`config.mk`:
```
export PLATFORM = ihp-sg13g2
export DESIGN_NAME = queue_ctrl
export DESIGN_NICKNAME = d
export VERILOG_FILES = /design/src/rtl/queue_ctrl.sv
export SDC_FILE = /design/constraint.sdc
export NUM_CORES = 1
export LEC_CHECK = 0
export ABC_AREA = 1
export CAP_MARGIN = 20
export CORE_AREA = 20 20 83 86
export CTS_BUF_LIST = sg13g2_buf_4
export CTS_CLUSTER_SIZE = 7
export DETAILED_ROUTE_END_ITERATION = 8
export DIE_AREA = 0 0 103 106
export DONT_BUFFER_PORTS = 1
export PLACE_DENSITY = 0.51
export SYNTH_ARGS = -nofsm -noshare
export SYNTH_HDL_FRONTEND = slang
export SYNTH_SLANG_ARGS = --single-unit
```
`constraint.sdc`:
```
create_clock -name clk_10KHz -period 2.78 [get_ports clk_10KHz]
set_input_delay 0.139 -clock clk_10KHz [delete_from_list [all_inputs] [get_ports clk_10KHz]]
set_output_delay 0.139 -clock clk_10KHz [all_outputs]
set_load 0.005 [all_outputs]
```
`src/rtl/queue_ctrl.sv`:
```
// queue_ctrl: sequencing controller for the deserializer -> fila byte path.
// Converts the deserializer's level data_ready into one enqueue pulse plus an ack,
// tracks occupancy, rate-limits dequeue pulses and keeps sticky error flags.
// Every pulse and the occupancy update are decided on the same clock edge from
// pre-update state. This means a push and a pop issued together leave len unchanged.
module queue_ctrl #(
  parameter int unsigned DEPTH     = 8,
  parameter int unsigned CNT_W     = 4,
  parameter int unsigned DRAIN_GAP = 4
) (
  input  logic             clk_10KHz,
  input  logic             reset,
  input  logic             data_ready_in,
  output logic             ack_out,
  output logic             enqueue_out,
  input  logic             dequeue_req_in,
  output logic             dequeue_out,
  output logic [CNT_W-1:0] len_out,
  output logic             full_out,
  output logic             empty_out,
  output logic             err_ovf,
  output logic             err_unf
);

  localparam int unsigned      GAP_W    = (DRAIN_GAP > 1) ? $clog2(DRAIN_GAP) : 1;
  localparam logic [CNT_W-1:0] LEN_MAX  = CNT_W'(DEPTH);
  localparam logic [GAP_W-1:0] GAP_LOAD = GAP_W'(DRAIN_GAP - 1);

  typedef enum logic [1:0] {
    E_IDLE = 2'd0,
    E_PUSH = 2'd1,
    E_ACK  = 2'd2,
    E_WAIT = 2'd3
  } enq_state_e;

  enq_state_e       state_q, state_d;
  logic             enq_q, enq_d;
  logic             ack_q, ack_d;
  logic             deq_q, deq_d;
  logic [CNT_W-1:0] len_q, len_d;
  logic             pend_q, pend_d;
  logic [GAP_W-1:0] gap_q, gap_d;
  logic             req_q, req_d;
  logic             ovf_q, ovf_d;
  logic             unf_q, unf_d;

  logic             full_c;
  logic             empty_c;
  logic             push_c;
  logic             block_c;
  logic             rise_c;
  logic             issue_c;
  logic             drop_c;

  // Occupancy decode from the registered counter
  always_comb begin
    full_c  = (len_q == LEN_MAX);
    empty_c = (len_q == '0);
  end

  // Enqueue FSM next state; a byte is accepted only when space exists
  always_comb begin
    state_d = state_q;
    push_c  = 1'b0;
    block_c = 1'b0;
    case (state_q)
      E_IDLE: begin
        if (data_ready_in) begin
          if (!full_c) begin
            push_c  = 1'b1;
            state_d = E_PUSH;
          end else begin
            block_c = 1'b1;
          end
        end
      end
      E_PUSH:  state_d = E_ACK;
      E_ACK:   state_d = E_WAIT;
      E_WAIT:  if (!data_ready_in) state_d = E_IDLE;
      default: state_d = E_IDLE;
    endcase
  end

  // Dequeue request edge detection, merge/drop and rate-limited issue
  always_comb begin
    req_d   = dequeue_req_in;
    rise_c  = dequeue_req_in & ~req_q;
    issue_c = pend_q & ~empty_c & (gap_q == '0);
    // An edge seen while empty is dropped unless a push lands on the same edge
    drop_c  = rise_c & empty_c & ~push_c;
    pend_d  = (pend_q & ~issue_c) | (rise_c & ~drop_c);
    if (issue_c) begin
      gap_d = GAP_LOAD;
    end else if (gap_q != '0) begin
      gap_d = gap_q - GAP_W'(1);
    end else begin
      gap_d = gap_q;
    end
  end

  // Output pulses, occupancy and sticky error flags
  always_comb begin
    enq_d = push_c;
    ack_d = (state_q == E_PUSH);
    deq_d = issue_c;
    len_d = len_q;
    case ({push_c, issue_c})
      2'b10:   len_d = len_q + CNT_W'(1);
      2'b01:   len_d = len_q - CNT_W'(1);
      default: len_d = len_q;
    endcase
    ovf_d = ovf_q | block_c;
    unf_d = unf_q | drop_c;
  end

  // State registers with asynchronous clear; reset kills any pulse in flight
  always_ff @(posedge clk_10KHz or posedge reset) begin
    if (reset) begin
      state_q <= E_IDLE;
      enq_q   <= 1'b0;
      ack_q   <= 1'b0;
      deq_q   <= 1'b0;
      len_q   <= '0;
      pend_q  <= 1'b0;
      gap_q   <= '0;
      req_q   <= 1'b0;
      ovf_q   <= 1'b0;
      unf_q   <= 1'b0;
    end else begin
      state_q <= state_d;
      enq_q   <= enq_d;
      ack_q   <= ack_d;
      deq_q   <= deq_d;
      len_q   <= len_d;
      pend_q  <= pend_d;
      gap_q   <= gap_d;
      req_q   <= req_d;
      ovf_q   <= ovf_d;
      unf_q   <= unf_d;
    end
  end

  // Port mapping
  always_comb begin
    ack_out     = ack_q;
    enqueue_out = enq_q;
    dequeue_out = deq_q;
    len_out     = len_q;
    full_out    = full_c;
    empty_out   = empty_c;
    err_ovf     = ovf_q;
    err_unf     = unf_q;
  end

endmodule
```
==> metrics.md, run 1 <==
| Metric | Value |
|---|---|
| Synth unique cells | 18 |
| Switching Fraction | 0.278 |
| Maxcap violations | 0 |
| Starting density of the core | 0.339 |
| Final Max Slew Viols | 0 |
| First-pass GRT wire length | 3.18 mm |
| Part of the power in registers | 0.591 |
| Critical-path cell list | nor2_2, nand2_2, nor2_2, nor2_2, inv_2, nand2_2, nor2_2, inv_1, o21ai_1, nand2_1, nand3_1, nand2_1 |
| Crit path DAT | 1270 ps |
| Cell mode on critical path | nor2_2 |
| Synth Cell Area | 1280 µm² |
| Via/cell ratio | 5.94 |
| Top-count cell post-synth | dfrbpq_1 |
| Routed length on Metal4 | 11 µm |
| Worst vdd ir | 3.46 mV |
| Clock buffer count from CTS | 5 |
| CTS tree | built |
| Final std cells w/o fill | 85 |
| Fin. Hold Viols | 0 |
| CTS Sinks | 15 |
| Period utilization | 0.433 |
| Setup Buffers After CTS | 0 |
| Max-fanout violation count | 0 |
| Hold_sp | dequeue_req_in |
| Switching power | 0.226 mW |
| Int Pwr | 0.585 mW |
| DR top layer | Metal4 |
| Clk pin slew, worst setup/hold paths | 40 ps |
| Clock power share | 0.143 |
| Routed len/inst | 23.1 µm |
| Clock Path Buffers | 2 |
| PwrDens | 584 nW/µm² |
| Worst r2r src | len_out[0]$_DFFE_PP0P_ |
| Remaining antenna violation count after routing | 0 |
| Top cells by area, synth | dfrbpq_1, nand2_1, nand3_1 |
| Die width | 103 µm |
| Routed Metal2 length | 898 µm |
| Status | complete, no violations |
| Fmax achieved | 0.832 GHz |
| I/O Pins | 15 |
| # H-tree levels | 2 |
| Hold crit path type | in2reg |
| GRT Residual Overflow | 0 |
| Delay of the slowest cell on the worst path | 240 ps |
| Yosys top cell area share | 0.574 |
| Core Area | 3770 µm² |
| Dpl cells | 78 |
| PortBufs | 0 |
| Hold depth | 2 |
| Most used DFF post-synth | dfrbpq_1 |
| Fin crit period | 1200 ps |
| Fraction of layout cells with a size suffix above 1 | 0.200 |
| Overall Power | 0.811 mW |
| RSZ-0062 raised after global routing | no |
| Register area share after synthesis | 0.574 |
| Pre-antenna DRT Iters | 4 |
| Area Growth Syn to Fin | 8.51% |
| Critical Path RT | 2850 ps |
| Clock Tree Root | buf_4 |
| Ant diodes | 0 |
| Worst skew pair latency | 180 ps |
| DRT iter0 DRCs | 18 |
| Die height | 106 µm |
| Worst-margin pin slew | 176 ps |
| WHS Endpoint | err_unf$_DFF_PP0_ |
| Clock Skews | 1.23 ps |
| N_taps | 0 |
| Die ar. | 10,900 µm² |
| Total negative slack | 0 ps |
| Crit-path max FO | 6 |
| Flops & latches, synth | 15 |
| Via count of the first global-routing pass | 523 |
| Routed wire length | 1.96 mm |
| RR Endpoint | len_out[2]$_DFFE_PP0P_ |
| Metal3 Wirelength | 1.05 mm |
| Residual DRC count | 0 |
| Syn Inst Count | 76 |
| Vias post-DR | 505 |
| Layout filler cell count | 253 |
| Largest net degree at the start of global routing | 7 |
| Worst rel slew slack | 0.930 |
| Final setup fails | 0 |
| Combinational power share | 0.266 |
| CP Capture Type | flop |
| Gpl congestion | 0.477 |
| Synth Area per Inst | 16.8 µm² |
| Syn Nets | 80 |
| Row cnt | 16 |
| CP max-delay cell | dfrbpq_1 |
| All-Layer GR Usage | 0.0285 |
| LEAKAGE | 153 nW |
| Post-synth top area cell | dfrbpq_1 |
| Critical Path Start Type | flop |
| Critical path class | reg2reg |
| Most frequent cells after synthesis | dfrbpq_1, nand2_1, inv_1, nand3_1, nor2_1 |
| # nets final | 90 |
| CTS-repair resized insts | 0 |
| Hpwl dp | 1.53 mm |
| R2R Setup Slk | 1580 ps |
| Initial antenna violation count | 0 |
| Cell depth of the worst flop-to-flop path | 12 |
| Synth warn | 1 |
[cells in the final DEF (no fill, tap or decap), types with 2 or more instances in the layout]
master / count
nand3_1: 6
a21oi_1: 4
inv_1: 9
xnor2_1: 3
nand2b_1: 4
dfrbpq_1: 15
nand2_1: 12
nand2_2: 3
buf_1: 2
buf_4: 5
nor2_2: 4
o21ai_1: 3
nor2_1: 6
a21o_1: 2
[registers in the layout, indices dropped and copies added, names as in the netlist]
signal / cells
len_out: 4
err_unf: 1
state_q: 2
pend_q: 1
dequeue_out: 1
req_q: 1
err_ovf: 1
ack_out: 1
enqueue_out: 1
gap_q: 2
[area by class of cell]
class | count | area, µm² | area share
multi-input cells | 50 | 464 | 0.335
repair buffers | 3 | 30.8 | 0.0222
inverters | 11 | 79.8 | 0.0575
clock buffers | 5 | 72.6 | 0.0523
flip-flops and latches | 15 | 735 | 0.529
clock inverters | 1 | 5.44 | 0.00392
[stage by stage]
| stage | instance area [µm²] | util | setup slack (ps) | hold WS [ps] |
|---|---|---|---|---|
| 6_report | 1390 | 0.368 | 1580 | 88.0 |
| 5_1_grt | 1390 | 0.368 | 1430 | 90.3 |
| 4_1_cts | 1390 | 0.368 | 1560 | 85.0 |
| 3_5_place_dp | 1290 | 0.343 | 1580 | 172 |
| 3_3_place_gp | 1290 | 0.343 | 1600 | 172 |
| 2_1_floorplan | 1280 | - | 1780 | 171 |
[repair_timing]
item / 4_1_cts / 5_1_grt
hold endpoints to repair: 1 / 0
hold buffers: 1 / 0
endpoints found under the setup margin: 0 / 0
[per-layer routing]
layer | vias up | track usage
Metal5 | - | 0
Metal4 | 0 | 0
Metal3 | 4 | 0.0510
Metal2 | 232 | 0.0648
Metal1 | 269 | -
[critical path: cells and delay by family, from the launching register on]
family	cells	cell delay, ps
buf+inv	2	70
flops	1	240
simple gates	9	720
compound gates	1	50
[cells by family (layout without fill, tap and decap cells)]
group           after synthesis  count (layout)  share of synthesized area
compound gates                9               9                     0.0695
xor+xnor                      3               3                     0.0340
buf+inv                      11              20                     0.0624
flops                        15              15                      0.574
simple gates                 38              38                      0.260
[worst max path at each step]
stage                                 from                      to  slack (ps)  depth (start not counted)
global route        len_out[0]$_DFFE_PP0P_  len_out[2]$_DFFE_PP0P_        1430                         12
floorplan           len_out[1]$_DFFE_PP0P_  len_out[2]$_DFFE_PP0P_        1780                         12
detailed placement  len_out[0]$_DFFE_PP0P_  len_out[2]$_DFFE_PP0P_        1580                         12
finish              len_out[0]$_DFFE_PP0P_  len_out[2]$_DFFE_PP0P_        1580                         12
global placement    len_out[0]$_DFFE_PP0P_  len_out[2]$_DFFE_PP0P_        1600                         12
CTS                 len_out[0]$_DFFE_PP0P_  len_out[2]$_DFFE_PP0P_        1560                         12
[power groups by stage]
stage / Clock, mW / Sequential (mW) / Combinational, mW
finish: 0.116 / 0.479 / 0.216
global route: 0.128 / 0.493 / 0.245
CTS: 0.120 / 0.485 / 0.218
detailed placement: 0 / 0.488 / 0.215
global placement: 0 / 0.485 / 0.215
floorplan: 0 / 0.468 / 0.183
No activity file was read; power rests on OpenSTA's default activity.
==> run 2, diff against run 1 <==
Settings changed: ABC_AREA 1 to 0, PLACE_DENSITY 0.51 to 0.53.
Clock period 2.78 ns to 1 ns, I/O delays scaled along.
==> run 2 against run 1 <==
  * Critical path depth decreased by 8
  * Flip-flop and latch count unchanged
  * Routed wire length increased by 14%
  * Global-route usage increased by 0.32 points
  * Clock power increased to 2.8 times the previous value
  * Setup slack got worse by 1500 ps
  * Critical endpoint is now len_out[3]$_DFFE_PP0P_
  * Cell count unchanged
  * Sequential power increased to 2.7 times the previous value
==> metrics.md, run 2 <==
| Metric | Value |
|---|---|
| Starting density of the core | 0.343 (+0.00385) |
| Fmax achieved | 1.07 GHz (+28%) |
| Synth unique cells | 24 (+6) |
| DRT iter0 DRCs | 25 (+7) |
| Vias post-DR | 539 (+6.7%) |
| Area Growth Syn to Fin | 12.1% |
| Largest net degree at the start of global routing | 9 (+2) |
| Setup Buffers After CTS | 0 (unchanged) |
| Crit path DAT | 970 ps (-300 ps) |
| Top cells by area, synth | dfrbpq_1, o21ai_1, a221oi_1 |
| Flops & latches, synth | 15 (unchanged) |
| Worst vdd ir | 3.17 mV (-8.3%) |
| N_taps | 0 (unchanged) |
| Top-count cell post-synth | dfrbpq_1 |
| Worst-margin pin slew | 219 ps (+42.9 ps) |
| LEAKAGE | 150 nW (-1.8%) |
| PwrDens | 1480 nW/µm² (+150%) |
| Ant diodes | 0 (unchanged) |
| Hold depth | 2 (unchanged) |
| Final std cells w/o fill | 85 (unchanged) |
| CP Capture Type | flop |
| Clock Skews | 2.86 ps (+1.62 ps) |
| Clock Path Buffers | 2 (unchanged) |
| Die ar. | 10,900 µm² (unchanged) |
| Routed wire length | 2.23 mm (+14%) |
| First-pass GRT wire length | 3.51 mm (+11%) |
| Fraction of layout cells with a size suffix above 1 | 0.188 (-0.0118) |
| DP Worst Slack | 80.4 ps (-1500 ps) |
| Metal3 Wirelength | 999 µm (-5.0%) |
| Register area share after synthesis | 0.568 (-0.00643) |
| Cell depth of the worst flop-to-flop path | 4 (-8) |
| Max reg flops | 4 (unchanged) |
| Pre-antenna DRT Iters | 3 (-1) |
| Syn Inst Count | 71 (-6.6%) |
| Routed length on Metal4 | 6 µm (-45%) |
| Critical Path Start Type | flop |
| Final Core Density | 0.384 (+0.0163) |
| Critical Path RT | 1030 ps (-1820 ps) |
| Critical path class | reg2reg |
| Fin crit period | 937 ps (-265 ps) |
| CTS tree | built |
| Syn Nets | 75 (-6.3%) |
| Fin. Hold Viols | 0 (unchanged) |
| Hpwl dp | 1.74 mm (+13%) |
| Yosys top cell area share | 0.568 (-0.00643) |
| Overall Power | 2.15 mW (+160%) |
| CP Buf/Inv Count | 0 (-2) |
| Clock buffer count from CTS | 5 (unchanged) |
| Remaining antenna violation count after routing | 0 (unchanged) |
| Crit-path max FO | 5 (-1) |
| # nets final | 90 (unchanged) |
| Layout filler cell count | 248 (-2.0%) |
| Maxcap violations | 0 (unchanged) |
| Most common cell after layout, fill and taps aside | dfrbpq_1 |
| Max-fanout violation count | 0 (unchanged) |
| Via/cell ratio | 6.34 (+6.7%) |
| Hold crit path type | in2reg |
| Most frequent cells after synthesis | dfrbpq_1, inv_1, o21ai_1, and2_1, nor2_1 |
| Die width | 103 µm (unchanged) |
| Post-synth top area cell | dfrbpq_1 |
| RSZ-0062 raised after global routing | no |
| Dpl cells | 78 (unchanged) |
| Row cnt | 16 (unchanged) |
| Worst skew pair latency | 180 ps (about the same) |
| Most frequent cells in the layout | dfrbpq_1, inv_1, o21ai_1 |
| # H-tree levels | 2 (unchanged) |
| Period utilization | 0.937 (+0.505) |
| GRT Residual Overflow | 0 (unchanged) |
| Core Area | 3770 µm² (unchanged) |
| Most used DFF post-synth | dfrbpq_1 |
| Status | complete, no violations |
| Critical-path cell list | nand2b_2, nor3_2, nand3_1, a221oi_1 |
| CP max-delay cell | dfrbpq_1 |
| Routed Metal2 length | 1.22 mm (+36%) |
| Gpl congestion | 0.469 (-1.7%) |
| Worst rel slew slack | 0.913 (-0.0171) |
| Final WS setup | 62.7 ps (-1510 ps) |
| Clk pin slew, worst setup/hold paths | 40 ps (about the same) |
| Die height | 106 µm (unchanged) |
| Synth Area per Inst | 18.2 µm² (+8.3%) |
| Clock Tree Root | buf_4 |
| Final Max Slew Viols | 0 (unchanged) |
| Via count of the first global-routing pass | 569 (+8.8%) |
| Total negative slack | 0 ps (unchanged) |
| Residual DRC count | 0 (unchanged) |
| Initial antenna violation count | 0 (unchanged) |
| Cell family with most CP delay | simple AND/OR/NAND/NOR gates |
| CP Depth | 4 (-8) |
| Delay of the slowest cell on the worst path | 180 ps (-60 ps) |
| Synth warn | 1 (unchanged) |
| All-Layer GR Usage | 0.0317 (+0.00318) |
| I/O Pins | 15 (unchanged) |
| Final setup fails | 0 (unchanged) |
| CTS Sinks | 15 (unchanged) |
| PortBufs | 0 (unchanged) |
| Synth Cell Area | 1290 µm² (+1.1%) |
| Routed len/inst | 26.2 µm (+14%) |
==> run 2: cell count changes after synthesis, moves of 3 or more <==
cell	delta
nand3_1	-3
nor2b_1	+3
nand2_1	-11
and2_1	+4
a221oi_1	+3
o21ai_1	+5
nor3_1	+3
==> run 2: logic make-up after synthesis <==
logic type,after synthesis,synth area share
compound gates,17,0.143
xor+xnor,1,0.0112
buf+inv,8,0.0337
flops,15,0.568
simple gates,30,0.244
==> run 2: layout make-up <==
type,instances,area [µm²],share of cell area
repair buffers,8,76.2,0.0526
multi-input cells,48,515,0.355
clock buffers,5,72.6,0.0501
inverters,8,43.5,0.0300
clock inverters,1,5.44,0.00375
flip-flops and latches,15,737,0.508
==> run 2: power breakdown <==
group	internal (mW)	switching [mW]	total (mW)
clock	0.186	0.135	0.321
sequential	1.13	0.153	1.28
combinational	0.239	0.307	0.546
==> run 2: worst paths after layout <==
check | from | endpoint | slack (ps)
worst max register to register | state_q[0]$_DFFE_PP0P_ | len_out[3]$_DFFE_PP0P_ | 60
worst max-delay path | state_q[0]$_DFFE_PP0P_ | len_out[3]$_DFFE_PP0P_ | 60
worst min register to register | err_unf$_DFF_PP0_ | err_unf$_DFF_PP0_ | 300
min in group asynchronous | reset | dequeue_out$_DFF_PP0_ | 170
max in group asynchronous | reset | len_out[3]$_DFFE_PP0P_ | 650
worst min-delay path | dequeue_req_in | err_unf$_DFF_PP0_ | 10
==> run 2: through the flow <==
stage	hold slack [ps]	area, µm²
floorplan	82.2	1290
global placement	82.9	1350
detailed placement	83.0	1350
CTS	12.7	1450
global route	15.2	1450
finish	13.3	1450
==> run 2: per-layer routing <==
layer,part of all wire,vias up,global-route usage
Metal5,0,-,0
Metal4,0.0027,0,0
Metal3,0.45,2,0.0507
Metal2,0.55,245,0.0805
Metal1,-,292,-
==> run 2: repair_timing <==
| item | 4_1_cts | 5_1_grt |
|---|---|---|
| hold buffers | 1 | 0 |
| hold endpoints to repair | 1 | 0 |
| resized for setup | 0 | 1 |
| endpoints found under the setup margin | 0 | 1 |
==> run 3, diff against run 2 <==
Settings changed: PLACE_DENSITY 0.53 to 0.58.
==> run 3 against run 2 <==
  * Critical path depth increased by 1
  * Register-to-register slack better by 20 ps
  * Flip-flop and latch count did not move
  * Global-route usage barely moved
  * Sequential power hardly changed
  * Critical endpoint is now len_out[0]$_DFFE_PP0P_
  * Hold slack better by 21 ps
  * Sequential share of layout area down 1.8 points
  * Design area grew 3.8%
  * Clock power is essentially flat
  * Combinational power increased by 6.2%
==> metrics.md, run 3 (synthesis results as in run 2) <==
| Metric | Value |
|---|---|
| Dpl cell area | 1380 µm² (+1.7%) |
| Clock buffer count from CTS | 5 (unchanged) |
| Crit path DAT | 970 ps (about the same) |
| Cell depth of the worst flop-to-flop path | 5 (+1) |
| CTS tree | built |
| Finished layout cell area | 1500 µm² (+3.8%) |
| Die width | 103 µm (unchanged) |
| Switching Fraction | 0.276 (-0.000455) |
| Row cnt | 16 (unchanged) |
| Fmax achieved | 1.10 GHz (+2.7%) |
| Final WS setup | 86.9 ps (+24.2 ps) |
| Final Max Slew Viols | 0 (unchanged) |
| Fin crit period | 913 ps (-24.2 ps) |
| Final Core Density | 0.399 (+0.0144) |
| Most common cell after layout, fill and taps aside | dfrbpq_1 |
| # nets final | 98 (+8.9%) |
| Crit-path max FO | 4 (-1) |
| Critical Path Start Type | flop |
| Worst vdd ir | 20.4 mV (+540%) |
| N_taps | 0 (unchanged) |
| Residual DRC count | 0 (unchanged) |
| Max reg flops | 4 (unchanged) |
| Worst r2r src | state_q[0]$_DFFE_PP0P_ |
| # H-tree levels | 2 (unchanged) |
| Clk pin slew, worst setup/hold paths | 40 ps (about the same) |
| CP Buf/Inv Count | 1 (+1) |
| RSZ-0062 raised after global routing | no |
| Max-fanout violation count | 0 (unchanged) |
| LEAKAGE | 148 nW (-1.8%) |
| Part of the power in registers | 0.587 (-0.009) |
| PortBufs | 0 (unchanged) |
| Initial antenna violation count | 0 (unchanged) |
| Die ar. | 10,900 µm² (unchanged) |
| Ant diodes | 0 (unchanged) |
| Total negative slack | 0 ps (unchanged) |
| Int Pwr | 1.58 mW (+1.7%) |
| Pre-antenna DRT Iters | 4 (+1) |
| PwrDens | 1450 nW/µm² (-2.1%) |
| Fraction of layout cells with a size suffix above 1 | 0.183 (-0.00544) |
| Gpl congestion | 0.494 (+5.2%) |
| Combinational power share | 0.266 (+0.012) |
| Clock Path Buffers | 2 (unchanged) |
| Layout filler cell count | 240 (-3.2%) |
| Overall Power | 2.18 mW (+1.6%) |
| Routed len/inst | 23.8 µm (-9.2%) |
| Worst rel slew slack | 0.909 (-0.00344) |
| Via count of the first global-routing pass | 557 (-2.1%) |
| Clock Tree Root | buf_4 |
| Status | complete, no violations |
| Delay of the slowest cell on the worst path | 180 ps (about the same) |
| Hold_sp | data_ready_in |
| Die height | 106 µm (unchanged) |
| Fin. Hold Viols | 0 (unchanged) |
| CP Depth | 5 (+1) |
| Clock power share | 0.147 (-0.002) |
| Core Area | 3770 µm² (unchanged) |
| Period utilization | 0.913 (-0.0242) |
| Starting density of the core | 0.343 (unchanged) |
| Worst skew pair latency | 180 ps (about the same) |
| Clock Skews | 2.94 ps (+0.0811 ps) |
| All-Layer GR Usage | 0.0313 (-0.000385) |
| CTS Sinks | 15 (unchanged) |
| Cell family with most CP delay | simple AND/OR/NAND/NOR gates |
| WHS Endpoint | state_q[0]$_DFFE_PP0P_ |
| Hold depth | 2 (unchanged) |
| DRT iter0 DRCs | 50 (+100%) |
| Maxcap violations | 0 (unchanged) |
| CP Capture Type | flop |
| Dpl cells | 82 (+5.1%) |
| R2R Setup Slk | 90 ps (+20 ps) |
| Worst-margin pin slew | 227 ps (+8.63 ps) |
| Remaining antenna violation count after routing | 0 (unchanged) |
| WHS | 34.6 ps (+21.2 ps) |
| GRT Residual Overflow | 0 (unchanged) |
| Largest net degree at the start of global routing | 9 (unchanged) |
| I/O Pins | 15 (unchanged) |
| Final setup fails | 0 (unchanged) |
| Final std cells w/o fill | 93 (+9.4%) |
| Area Growth Syn to Fin | 16.3% |
| Critical path class | reg2reg |
| Via/cell ratio | 5.97 (-5.9%) |
| Critical Path RT | 1050 ps (+20 ps) |
| Critical-path cell list | nand2b_2, buf_1, nor2_2, nor2b_1, xnor2_1 |
| Switching power | 0.603 mW (+1.4%) |
| Vias post-DR | 555 (+3.0%) |
| Hold crit path type | in2reg |
| CP max-delay cell | dfrbpq_1 |
| Routed wire length | 2.21 mm (-0.67%) |
| DP Worst Slack | 61.2 ps (-19.2 ps) |
| First-pass GRT wire length | 3.50 mm (-0.40%) |
| RR Endpoint | len_out[0]$_DFFE_PP0P_ |
| Hpwl dp | 1.75 mm (+0.44%) |
| Most frequent cells in the layout | dfrbpq_1, buf_1, inv_1 |
run 3: cell count changes in the layout (fill, tap and decap cells not counted), sizes merged:
cell | previous run | this run
buf | 12 | 20
run 3: power by group through the flow:
| stage | logic (mW) | clock network (mW) | registers, mW |
|---|---|---|---|
| 3_5_place_dp | 0.557 | 0 | 1.29 |
| 5_1_grt | 0.658 | 0.349 | 1.30 |
| 4_1_cts | 0.567 | 0.328 | 1.28 |
| 3_3_place_gp | 0.563 | 0 | 1.29 |
| 2_1_floorplan | 0.388 | 0 | 1.27 |
| 6_report | 0.580 | 0.320 | 1.28 |
run 3: worst reg2reg max path: cells and delay by family, from the launching register on:
| kind | cells | stage delay [ps] |
|---|---|---|
| buffers and inverters | 1 | 90 |
| DFF | 1 | 180 |
| and+or+nand+nor | 3 | 410 |
| xor gates and xnor gates | 1 | 120 |
run 3: repair_timing:
action	in CTS	in global routing
gates resized for setup	0	1
hold endpoints to repair	1	0
setup buffers	0	4
hold buffers	1	0
endpoints found under the setup margin	0	2
run 3: how the worst max path moves through the flow:
stage / slack [ps] / from / endpoint
CTS: 50 / len_out[0]$_DFFE_PP0P_ / len_out[3]$_DFFE_PP0P_
finish: 90 / state_q[0]$_DFFE_PP0P_ / len_out[0]$_DFFE_PP0P_
global route: 20 / state_q[0]$_DFFE_PP0P_ / len_out[2]$_DFFE_PP0P_
global placement: 80 / len_out[0]$_DFFE_PP0P_ / len_out[3]$_DFFE_PP0P_
floorplan: 160 / len_out[1]$_DFFE_PP0P_ / len_out[0]$_DFFE_PP0P_
detailed placement: 60 / len_out[0]$_DFFE_PP0P_ / len_out[3]$_DFFE_PP0P_
run 3: layer usage:
layer | vias up | global-route usage | routed length, µm
Metal3 | 4 | 0.0550 | 1060
Metal2 | 244 | 0.0726 | 1130
Metal5 | - | 0 | 0
Metal4 | 0 | 0 | 18
Metal1 | 307 | - | -
run 3: cell type report:
class / count / area [µm²] / share of cell area
inverters: 8 / 43.5 / 0.0290
clock buffers: 5 / 72.6 / 0.0483
flip-flops and latches: 15 / 737 / 0.490
multi-input cells: 48 / 515 / 0.343
repair buffers: 16 / 131 / 0.0869
clock inverters: 1 / 5.44 / 0.00362
